[config.mk]
export PLATFORM = ihp-sg13g2
export DESIGN_NAME = display_serializer_flat
export DESIGN_NICKNAME = d
export VERILOG_FILES = /design/src/rtl/display_serializer_if.sv /design/src/rtl/display_serializer.sv /design/src/flat_wrapper.sv
export SDC_FILE = /design/constraint.sdc
export NUM_CORES = 1
export LEC_CHECK = 0
export BUFFER_PORTS_ARGS = -buffer_cell sg13g2_buf_2
export CAP_MARGIN = 40
export CORE_ASPECT_RATIO = 1.1
export CORE_MARGIN = 35
export CORE_UTILIZATION = 40
export CTS_CLUSTER_DIAMETER = 150
export CTS_CLUSTER_SIZE = 7
export DETAILED_ROUTE_END_ITERATION = 10
export PLACE_DENSITY_LB_ADDON = 0.3
export SYNTH_ARGS = -nofsm -noshare
export SYNTH_HDL_FRONTEND = slang
export SYNTH_SLANG_ARGS = --single-unit
[constraint.sdc]
create_clock -name clk -period 3.05 [get_ports clk]
set_input_delay 0.305 -clock clk [delete_from_list [all_inputs] [get_ports clk]]
set_output_delay 0.305 -clock clk [all_outputs]
set_load 0.03 [all_outputs]
[src/rtl/display_serializer_if.sv]
`default_nettype none
//==============================================================================
// display_serializer_if: digit/control inputs and serial display outputs.
// Rev 1.0
//==============================================================================
interface display_serializer_if #(
    parameter int NUM_DIGITS = 4
);
    logic [4*NUM_DIGITS-1:0] bcd_in;
    logic [NUM_DIGITS-1:0]   dp_in;
    logic                    blank_en;
    logic                    start;
    logic                    auto_refresh;
    logic                    sdata;
    logic                    sclk;
    logic                    latch;
    logic                    busy;
    logic                    frame_done;

    modport master (
        output bcd_in, dp_in, blank_en, start, auto_refresh,
        input  sdata, sclk, latch, busy, frame_done
    );

    modport slave (
        input  bcd_in, dp_in, blank_en, start, auto_refresh,
        output sdata, sclk, latch, busy, frame_done
    );
endinterface
`default_nettype wire

[src/rtl/display_serializer.sv]
`default_nettype none
//==============================================================================
// display_serializer: BCD digits to 7-segment frame, shifted out over sdata/sclk/latch.
// Rev 1.0
//==============================================================================
module display_serializer #(
    parameter int NUM_DIGITS  = 4,
    parameter int CLK_DIV     = 50,
    parameter int LSB_FIRST   = 1,
    parameter int GAP_PERIODS = 1
) (
    input  logic                 clk,
    input  logic                 rst,
    display_serializer_if.slave  bus
);
    localparam int c_frame_bits = 8 * NUM_DIGITS;
    localparam int c_gap_cycles = GAP_PERIODS * 2 * CLK_DIV;
    localparam int c_div_max    = (c_gap_cycles > 2 * CLK_DIV) ? c_gap_cycles : 2 * CLK_DIV;
    localparam int c_div_w      = $clog2(c_div_max);
    localparam int c_bit_w      = $clog2(c_frame_bits);

    localparam logic [c_div_w-1:0] c_half         = c_div_w'(CLK_DIV);
    localparam logic [c_div_w-1:0] c_half_last    = c_div_w'(CLK_DIV - 1);
    localparam logic [c_div_w-1:0] c_bit_div_last = c_div_w'(2 * CLK_DIV - 1);
    localparam logic [c_div_w-1:0] c_gap_last     = c_div_w'((c_gap_cycles > 0) ? c_gap_cycles - 1 : 0);
    localparam logic [c_bit_w-1:0] c_bit_last     = c_bit_w'(c_frame_bits - 1);

    typedef enum logic [2:0] {
        S_IDLE  = 3'd0,
        S_LOAD  = 3'd1,
        S_SHIFT = 3'd2,
        S_LATCH = 3'd3,
        S_GAP   = 3'd4
    } state_t;

    state_t                    r_state;
    logic [c_div_w-1:0]        r_div;
    logic [c_bit_w-1:0]        r_bit;
    logic [c_frame_bits-1:0]   r_shift;
    logic                      r_sdata;
    logic                      r_sclk;
    logic                      r_latch;
    logic                      r_busy;
    logic                      r_frame_done;

    state_t                    w_next_state;
    logic [c_div_w-1:0]        w_next_div;
    logic [c_bit_w-1:0]        w_next_bit;
    logic [c_frame_bits-1:0]   w_next_shift;
    logic [c_frame_bits-1:0]   w_shift_adv;
    logic [c_frame_bits-1:0]   w_frame;
    logic [3:0]                w_digit;
    logic [7:0]                w_seg;
    logic                      w_lead;
    logic                      w_head;
    logic                      w_sdata_nxt;
    logic                      w_sclk_nxt;
    logic                      w_latch_nxt;
    logic                      w_busy_nxt;
    logic                      w_frame_done_nxt;

    // Segment order a,b,c,d,e,f,g,dp from bit 7 down; non-BCD codes show a dash.
    function automatic logic [7:0] seg_lut(input logic [3:0] d);
        case (d)
            4'd0:    seg_lut = 8'hFC;
            4'd1:    seg_lut = 8'h60;
            4'd2:    seg_lut = 8'hDA;
            4'd3:    seg_lut = 8'hF2;
            4'd4:    seg_lut = 8'h66;
            4'd5:    seg_lut = 8'hB6;
            4'd6:    seg_lut = 8'hBE;
            4'd7:    seg_lut = 8'hE0;
            4'd8:    seg_lut = 8'hFE;
            4'd9:    seg_lut = 8'hF6;
            default: seg_lut = 8'h02;
        endcase
    endfunction

    // Blanking runs from the top digit down and stops at the first nonzero nibble.
    always_comb begin
        w_frame = '0;
        w_digit = '0;
        w_seg   = '0;
        w_lead  = bus.blank_en;
        for (int i = NUM_DIGITS - 1; i >= 0; i--) begin
            w_digit = bus.bcd_in[4*i +: 4];
            w_seg   = seg_lut(w_digit);
            if (w_lead && (i != 0) && (w_digit == 4'd0)) begin
                w_seg = 8'h00;
            end else begin
                w_lead = 1'b0;
            end
            w_seg[0] = w_seg[0] | bus.dp_in[i];
            w_frame[8*i +: 8] = w_seg;
        end
    end

    assign w_shift_adv = (LSB_FIRST != 0) ? {1'b0, r_shift[c_frame_bits-1:1]}
                                          : {r_shift[c_frame_bits-2:0], 1'b0};

    always_comb begin
        w_next_state = r_state;
        w_next_div   = r_div;
        w_next_bit   = r_bit;
        w_next_shift = r_shift;
        case (r_state)
            S_IDLE: begin
                if (bus.start || bus.auto_refresh) w_next_state = S_LOAD;
            end
            S_LOAD: begin
                w_next_shift = w_frame;
                w_next_div   = '0;
                w_next_bit   = '0;
                w_next_state = S_SHIFT;
            end
            S_SHIFT: begin
                if (r_div == c_bit_div_last) begin
                    w_next_div = '0;
                    if (r_bit == c_bit_last) begin
                        w_next_state = S_LATCH;
                    end else begin
                        w_next_bit   = r_bit + 1'b1;
                        w_next_shift = w_shift_adv;
                    end
                end else begin
                    w_next_div = r_div + 1'b1;
                end
            end
            S_LATCH: begin
                if (r_div == c_half_last) begin
                    w_next_div = '0;
                    if (bus.auto_refresh && (GAP_PERIODS > 0)) w_next_state = S_GAP;
                    else if (bus.auto_refresh)                 w_next_state = S_LOAD;
                    else                                       w_next_state = S_IDLE;
                end else begin
                    w_next_div = r_div + 1'b1;
                end
            end
            S_GAP: begin
                if (r_div == c_gap_last) begin
                    w_next_div   = '0;
                    w_next_state = bus.auto_refresh ? S_LOAD : S_IDLE;
                end else begin
                    w_next_div = r_div + 1'b1;
                end
            end
            default: w_next_state = S_IDLE;
        endcase

        // Outputs are decoded from next-state values so the pins come straight from flops.
        w_head           = (LSB_FIRST != 0) ? w_next_shift[0] : w_next_shift[c_frame_bits-1];
        w_sdata_nxt      = (w_next_state == S_SHIFT) && w_head;
        w_sclk_nxt       = (w_next_state == S_SHIFT) && (w_next_div >= c_half);
        w_latch_nxt      = (w_next_state == S_LATCH);
        w_busy_nxt       = (w_next_state != S_IDLE);
        w_frame_done_nxt = (w_next_state == S_LATCH) && (w_next_div == c_half_last);
    end

    always_ff @(posedge clk or negedge rst) begin
        if (!rst) begin
            r_state      <= S_IDLE;
            r_div        <= '0;
            r_bit        <= '0;
            r_shift      <= '0;
            r_sdata      <= 1'b0;
            r_sclk       <= 1'b0;
            r_latch      <= 1'b0;
            r_busy       <= 1'b0;
            r_frame_done <= 1'b0;
        end else begin
            r_state      <= w_next_state;
            r_div        <= w_next_div;
            r_bit        <= w_next_bit;
            r_shift      <= w_next_shift;
            r_sdata      <= w_sdata_nxt;
            r_sclk       <= w_sclk_nxt;
            r_latch      <= w_latch_nxt;
            r_busy       <= w_busy_nxt;
            r_frame_done <= w_frame_done_nxt;
        end
    end

    assign bus.sdata      = r_sdata;
    assign bus.sclk       = r_sclk;
    assign bus.latch      = r_latch;
    assign bus.busy       = r_busy;
    assign bus.frame_done = r_frame_done;
endmodule
`default_nettype wire

[src/flat_wrapper.sv]
// flat-port wrapper written by rule: the top's interface ports become plain ports
module display_serializer_flat 
#(
    parameter int NUM_DIGITS  = 4,
    parameter int CLK_DIV     = 50,
    parameter int LSB_FIRST   = 1,
    parameter int GAP_PERIODS = 1
)
  (clk, rst, bus_bcd_in, bus_dp_in, bus_blank_en, bus_start, bus_auto_refresh, bus_sdata, bus_sclk, bus_latch, bus_busy, bus_frame_done);
  display_serializer_if #(.NUM_DIGITS(NUM_DIGITS)) bus_i ();
  input  logic clk;
  input  logic rst;
  input wire logic [$bits(bus_i.bcd_in)-1:0] bus_bcd_in;
  input wire logic [$bits(bus_i.dp_in)-1:0] bus_dp_in;
  input wire logic [$bits(bus_i.blank_en)-1:0] bus_blank_en;
  input wire logic [$bits(bus_i.start)-1:0] bus_start;
  input wire logic [$bits(bus_i.auto_refresh)-1:0] bus_auto_refresh;
  output wire logic [$bits(bus_i.sdata)-1:0] bus_sdata;
  output wire logic [$bits(bus_i.sclk)-1:0] bus_sclk;
  output wire logic [$bits(bus_i.latch)-1:0] bus_latch;
  output wire logic [$bits(bus_i.busy)-1:0] bus_busy;
  output wire logic [$bits(bus_i.frame_done)-1:0] bus_frame_done;
  assign bus_i.bcd_in = bus_bcd_in;
  assign bus_i.dp_in = bus_dp_in;
  assign bus_i.blank_en = bus_blank_en;
  assign bus_i.start = bus_start;
  assign bus_i.auto_refresh = bus_auto_refresh;
  assign bus_sdata = bus_i.sdata;
  assign bus_sclk = bus_i.sclk;
  assign bus_latch = bus_i.latch;
  assign bus_busy = bus_i.busy;
  assign bus_frame_done = bus_i.frame_done;
  display_serializer #(.NUM_DIGITS(NUM_DIGITS), .CLK_DIV(CLK_DIV), .LSB_FIRST(LSB_FIRST), .GAP_PERIODS(GAP_PERIODS)) u_core (.clk(clk), .rst(rst), .bus(bus_i));
endmodule
==> summary.txt, run 1 <==
Logic synthesis
  – Mapped cell area: about 0.0056 mm²
  – Synth Flop Type: dfrbpq_1
  – Most common cell in the netlist: dfrbpq_1
  – Seq/Total Area, Yosys: 0.458
  – Synth Instances: 380
  – Flops & latches, synth: between 50 and 60
  – Share of the synthesized area in the top cell type: 0.458
  – Most area-hungry cell type in the Yosys netlist: dfrbpq_1
  – Synth area leaders: dfrbpq_1 (46%), o21ai_1 (8.1%), nand2_1 (5.3%), nand3_1 (5.2%), a21oi_1 (4.2%)
  – Ys Warns: 1
  – Most frequent cells after synthesis: dfrbpq_1 (52), o21ai_1 (50), nand2_1 (41)
  – Syn Area/Cell: 14.7 µm²
  – Syn Nets: 405
  – Synth cell types: 30

Routing
  – Starting DRT DRC Count: approximately 160
  – Avg WL per Cell: approximately 25 µm
  – DRT Pass-1 Iters: 4
  – WL final: between 10,000 and 15,000 µm
  – Antenna Violating Nets Remaining: 0
  – DRT Metal2 WL: about 5400 µm
  – Vias after detailed routing: 2,865
  – Metal4 WL: around 310 µm
  – Via/cell ratio: 6.63
  – DR WL Metal3: 4920 µm
  – DR DRC count: 0

Finish
  – Area Overhead vs Synth: 8.37%
  – Fin cells: 432
  – # diodes: 0
  – Final instance area: about 0.0060 mm²
  – Fraction of layout cells with a size suffix above 1: 0.0926
  – Nets@finish: 455

CTS
  – CTS Buf Count: 9
  – Clk sinks: 52
  – Htree depth: 3
  – Worst-Skew Late Latency: 0.23 ns
  – Clk slew on worst S/H paths: 0.05 ns
  – Maximum root-to-sink buffer count: 2
  – Root buf cell: buf_4
  – Post-CTS Hold Buffers: 0
  – Post-CTS setup buffer count: 0
  – CTS tree: done
  – Post-CTS resize count: 0

Worst setup path
  – Setup crit end kind: flip-flop
  – Critical path data arrival time: 1.86 ns
  – CP startpoint: u_core.r_div[0]$_DFF_PN0_
  – CP startpoint kind: flip-flop
  – Max FO, Critical Path: 8
  – Kind of critical path: flip-flop to flip-flop
  – Req. time, crit path: 3.17 ns
  – Worst r2r src: u_core.r_div[0]$_DFF_PN0_

Timing
  – Worst-margin pin slew: a little over 0.4 ns
  – Final Setup Violations: 0
  – Min Tclk post-route: between 1.5 and 2 ns
  – Fmax: about 570 MHz
  – Setup tns final: 0 ns
  – Skew final: between 0.005 and 0.006 ns
  – Fin. max-slew vios: 0
  – Rel. slew slack: 0.835
  – Fin crit share: 0.571
  – Pins over their fanout limit: 0
  – Final hold vios: 0
  – RSZ-0062 raised after global routing: no
  – Worst Hold Slack: 0.269 ns

Place
  – Placed Instances: 419
  – Post-DP HPWL: ~8400 µm
  – Port Buffer Count: 29
  – Post-place instance area: about 0.006 mm²
  – GPL Wtd Cong: approximately 0.50

Status
  – Status: completed

Global route
  – GRT Overall Usage: 0.0411
  – Grt ovf: 0
  – Vias in the first global route: ~2.8k
  – Largest net degree at the start of global routing: 9
  – Antenna violations before repair: 0
  – Global-route wire length before repair: 17,200 µm

Floorplanning
  – Num tapcells: 0
  – Core area: roughly 0.013 mm²
  – Initial Utilization: 0.423
  – Die ar.: approximately 0.035 mm²
  – Num ports: 30
  – Die H: 194 µm
  – Row count: 31
  – Die width: ~180 µm

Run
  – Maxcap violations: 0

Pwr
  – PwrDens: just under 200 mW/mm²
  – P_leak: roughly 0.47 µW
  – Worst vdd ir: 0.00230 V

Worst hold path
  – HP Class: input pin to flip-flop
  – Hold wc startpoint: bus_dp_in[2]
## sequential cells by signal, summed over array words and instances, names as in the netlist
signal,cells
u_core.bus.busy,1
u_core.bus.frame_done,1
u_core.bus.latch,1
u_core.bus.sclk,1
u_core.bus.sdata,1
u_core.r_bit,5
u_core.r_div,7
u_core.r_shift,32
u_core.r_state,3
## metal layers
metal | share of wire | GRT usage
Metal2 | 0.51 | 0.100
Metal3 | 0.46 | 0.0678
Metal4 | 0.029 | 0
Metal5 | 0 | 0
## metrics by stage
stage	power (µW)	setup slack, ns	util
3_5_place_dp	932	1.33	0.447
4_1_cts	1190	1.32	0.459
5_1_grt	1220	1.12	0.459
6_report	1180	1.31	0.459
2_1_floorplan	902	1.70	-
3_3_place_gp	931	1.39	0.447
## cells in the final DEF, fill, tap and decap left out
cell and count:
xor2_1 1, a21o_1 15, nor2_2 1, nand2b_1 18
nand3_1 32, buf_1 34, o21ai_1 50, and3_1 4
a221oi_1 9, nor3_2 1, nor2_1 20, buf_4 9
nand3b_1 2, nand4_1 4, a22oi_1 17, nor4_1 3
nand2_1 41, a21oi_1 26, xnor2_1 4, buf_2 29
and4_1 1, and2_1 5, mux2_1 1, dfrbpq_1 52
nor3_1 7, nor2b_1 12, or3_1 5, or2_1 6
or4_1 1, inv_1 22
## critical path, cell delays in order, from the launching register on
cell and delay [ns]:
dfrbpq_1 0.25, and2_1 0.18, nand4_1 0.26, buf_1 0.19, nor3_2 0.19, nor2_1 0.19
buf_1 0.17, a221oi_1 0.15, inv_1 0.05
## where the power goes
part           internal (µW)  switching, µW
registers                857           1.42
clock network            113            146
logic                   24.8           38.1
## layout make-up
class	instances	area [µm²]
clock buffer	9	131
clock inverter	4	21.8
fill	822	7130
inverter	18	98.0
multi-input combinational	286	2730
sequential	52	2550
timing repair buffer	63	510
## worst paths after layout
kind / cells after the start / endpoint / slack (ns)
setup / recovery: 8 / u_core.r_shift[3]$_DFFE_PN0P_ / 1.31
hold / removal: 3 / u_core.r_shift[16]$_DFFE_PN0P_ / 0.27
setup reg to reg: 8 / u_core.r_shift[3]$_DFFE_PN0P_ / 1.31
hold reg to reg: 2 / u_core.r_shift[5]$_DFFE_PN0P_ / 0.29
max in group asynchronous: 4 / u_core.r_shift[5]$_DFFE_PN0P_ / 2.09
min in group asynchronous: 1 / u_core.r_shift[1]$_DFFE_PN0P_ / 0.28
## logic make-up after synthesis
kind of cell	count (synthesis)	share of synthesized area
and+or+nand+nor	163	0.259
AOI/OAI and AO/OA	117	0.215
muxes	1	0.00326
buffers and inverters	42	0.0528
xor gates and xnor gates	5	0.0130
DFF	52	0.458
Power figures use the tool's default switching activity.
==> run 2: changes to the inputs <==
==> constraint.sdc (replaced) <==
create_clock -name clk -period 1.7 [get_ports clk]
set_input_delay 0.17 -clock clk [delete_from_list [all_inputs] [get_ports clk]]
set_output_delay 0.17 -clock clk [all_outputs]
set_load 0.03 [all_outputs]
==> run 2 against run 1 <==
Against the previous run: power rose by 79%; clock-buffer cell count did not move; core utilization is 0.77 points higher; first-iteration DRC count increased by 5.6%; critical path depth did not move; worst hold slack lost 0.15 ns; flip-flop and latch count stayed put; sequential power increased by 79%; clock power increased by 77%; sequential share of layout area decreased by 0.70 points; non-clock buffer count increased by 12; register-to-register slack got worse by 1.1 ns; critical path type unchanged; largest power group unchanged.
==> summary.txt, run 2 (same netlist as run 1, synthesis figures left out) <==
Place
  – Place WS: 0.198 ns (-1.14 ns)
  – GPL Wtd Cong: 0.506 (+0.18%)
  – Port Buffer Count: 29 (unchanged)
  – Post-DP HPWL: 8340 µm (-0.49%)

Timing
  – Fin crit share: 0.893 (+0.322)
  – Setup WS post-layout: 0.181 ns (-1.13 ns)
  – RSZ-0062 raised after global routing: no
  – Final Setup Violations: 0 (unchanged)
  – Worst Hold Slack: 0.122 ns (-0.147 ns)
  – Min Tclk post-route: 1.52 ns (-0.223 ns)
  – Skew final: 0.00604 ns (+0.000808 ns)
  – Final hold vios: 0 (unchanged)
  – Rel. slew slack: 0.859 (+0.0240)
  – Fmax: 659 MHz (+15%)
  – Pins over their fanout limit: 0 (unchanged)
  – Worst-margin pin slew: 0.354 ns (-0.0602 ns)
  – Setup tns final: 0 ns (unchanged)
  – Fin. max-slew vios: 0 (unchanged)

Worst setup path
  – Largest stage delay, worst path: 0.26 ns (about the same)
  – Crit-path leading delay family: simple AND/OR/NAND/NOR gates
  – CP Depth: 8 (unchanged)
  – CP endpoint: u_core.r_shift[6]$_DFFE_PN0P_
  – Reg2Reg Depth: 8 (unchanged)
  – Bufs and invs on worst path: 3 (unchanged)
  – Worst path most repeated cell: buf_1
  – Kind of critical path: flip-flop to flip-flop
  – Setup crit end kind: flip-flop
  – CP startpoint kind: flip-flop
  – Slowest-stage cell, CP: dfrbpq_1
  – Reg-to-reg slack, setup: 0.18 ns (-1.13 ns)
  – Critical R2R Capture: u_core.r_shift[6]$_DFFE_PN0P_
  – Worst r2r src: u_core.r_div[0]$_DFF_PN0_
  – Req. time, crit path: 1.81 ns (-1.36 ns)
  – Max FO, Critical Path: 8 (unchanged)
  – CP startpoint: u_core.r_div[0]$_DFF_PN0_
  – Critical path data arrival time: 1.63 ns (-0.23 ns)
  – Crit path cell chain: and2_1, nand4_1, nor3_2, buf_1, buf_1, buf_1, a22oi_1, o21ai_1

Routing
  – WL final: 10,600 µm (-0.59%)
  – Antenna Violating Nets Remaining: 0 (unchanged)
  – Vias after detailed routing: 2,827 (-1.3%)
  – Starting DRT DRC Count: 171 (+5.6%)
  – Via/cell ratio: 6.37 (-4.0%)
  – DR DRC count: 0 (unchanged)
  – DRT Pass-1 Iters: 4 (unchanged)
  – Avg WL per Cell: 23.8 µm (-3.3%)

Finish
  – Fraction of layout cells with a size suffix above 1: 0.101 (+0.00876)
  – Most flop-heavy register: u_core.r_shift
  – Most frequent cells in the layout: dfrbpq_1 (52), o21ai_1 (50), nand2_1 (41), buf_1 (41), buf_2 (33)
  – Commonest non-fill, non-tap cell in the layout: dfrbpq_1
  – # diodes: 0 (unchanged)
  – Fin util: 0.466 (+0.00772)
  – Nets@finish: 467 (+2.6%)
  – Area Overhead vs Synth: 10.2%
  – Max reg flops: 32 (unchanged)
  – Largest registers: u_core.r_shift: 32 flops, u_core.r_div: 7 flops, u_core.r_bit: 5 flops

Global route
  – GRT Overall Usage: 0.0408 (-0.000384)
  – Largest net degree at the start of global routing: 9 (unchanged)
  – Global-route wire length before repair: 16,800 µm (-2.1%)
  – Vias in the first global route: 2,774 (-0.96%)
  – Grt ovf: 0 (unchanged)
  – Antenna violations before repair: 0 (unchanged)

CTS
  – CTS tree: done
  – Post-CTS Hold Buffers: 0 (unchanged)
  – Htree depth: 3 (unchanged)
  – Worst-Skew Late Latency: 0.24 ns (about the same)
  – Post-CTS setup buffer count: 0 (unchanged)
  – Clk slew on worst S/H paths: 0.05 ns (about the same)
  – Maximum root-to-sink buffer count: 2 (unchanged)
  – Root buf cell: buf_4
  – Clk sinks: 52 (unchanged)
  – CTS Buf Count: 9 (unchanged)
  – Post-CTS resize count: 0 (unchanged)

Floorplanning
  – Die H: 194 µm (unchanged)
  – Row count: 31 (unchanged)
  – Die ar.: 0.0354 mm² (unchanged)
  – Core area: 0.0132 mm² (unchanged)
  – Num ports: 30 (unchanged)
  – Initial Utilization: 0.423 (unchanged)
  – Die width: 182 µm (unchanged)
  – Num tapcells: 0 (unchanged)

Pwr
  – P_leak: 0.464 µW (-0.56%)
  – PwrDens: 345 mW/mm² (+76%)
  – Worst vdd ir: 0.00388 V (+68%)

Status
  – Status: completed

Run
  – Maxcap violations: 0 (unchanged)

Worst hold path
  – HP Class: input pin to flip-flop
## run 2: per-stage QoR
step | cells | power, µW | area [µm²]
after floorplan | 380 | 1620 | 5570
after CTS | 444 | 2130 | 6140
after detailed placement | 431 | 1670 | 5980
after global placement | 431 | 1670 | 5980
after global routing | 444 | 2190 | 6140
final | 444 | 2110 | 6140
## run 2: per-layer routing
metal / global-route usage / wire [µm] / vias up
Metal1: - / - / 1510
Metal2: 0.104 / 5620 / 1252
Metal3: 0.0640 / 4700 / 65
Metal4: 0 / 267 / 0
Metal5: 0 / 0 / -
## run 2: worst min path at each step
stage / endpoint / slack (ns) / cells after the start / from
floorplan: u_core.r_shift[5]$_DFFE_PN0P_ / 0.26 / 2 / u_core.r_shift[5]$_DFFE_PN0P_
global placement: u_core.r_shift[5]$_DFFE_PN0P_ / 0.28 / 2 / u_core.r_shift[5]$_DFFE_PN0P_
detailed placement: u_core.r_shift[5]$_DFFE_PN0P_ / 0.28 / 2 / u_core.r_shift[5]$_DFFE_PN0P_
CTS: u_core.r_shift[8]$_DFFE_PN0P_ / 0.11 / 3 / bus_dp_in[1]
global route: u_core.r_shift[8]$_DFFE_PN0P_ / 0.11 / 3 / bus_dp_in[1]
finish: u_core.r_shift[8]$_DFFE_PN0P_ / 0.12 / 3 / bus_dp_in[1]
## run 2: worst reg2reg max path: cells and delay by family, from the launching register on
family          cells  stage delay [ns]
buf+inv             3             0.46
compound gates      2             0.14
simple gates        3             0.52
flops               1             0.26
## run 2: power by group
| group | switching, µW | internal (µW) |
|---|---|---|
| clock | 258 | 202 |
| combinational | 68.6 | 44.9 |
| sequential | 2.39 | 1540 |
| total | 329 | 1780 |
## run 2: area by class of cell
class | instances | area [µm²]
clock buffer | 9 | 131
sequential | 52 | 2550
timing repair buffer | 75 | 611
multi-input combinational | 286 | 2730
clock inverter | 4 | 21.8
inverter | 18 | 98.0
fill | 813 | 7030
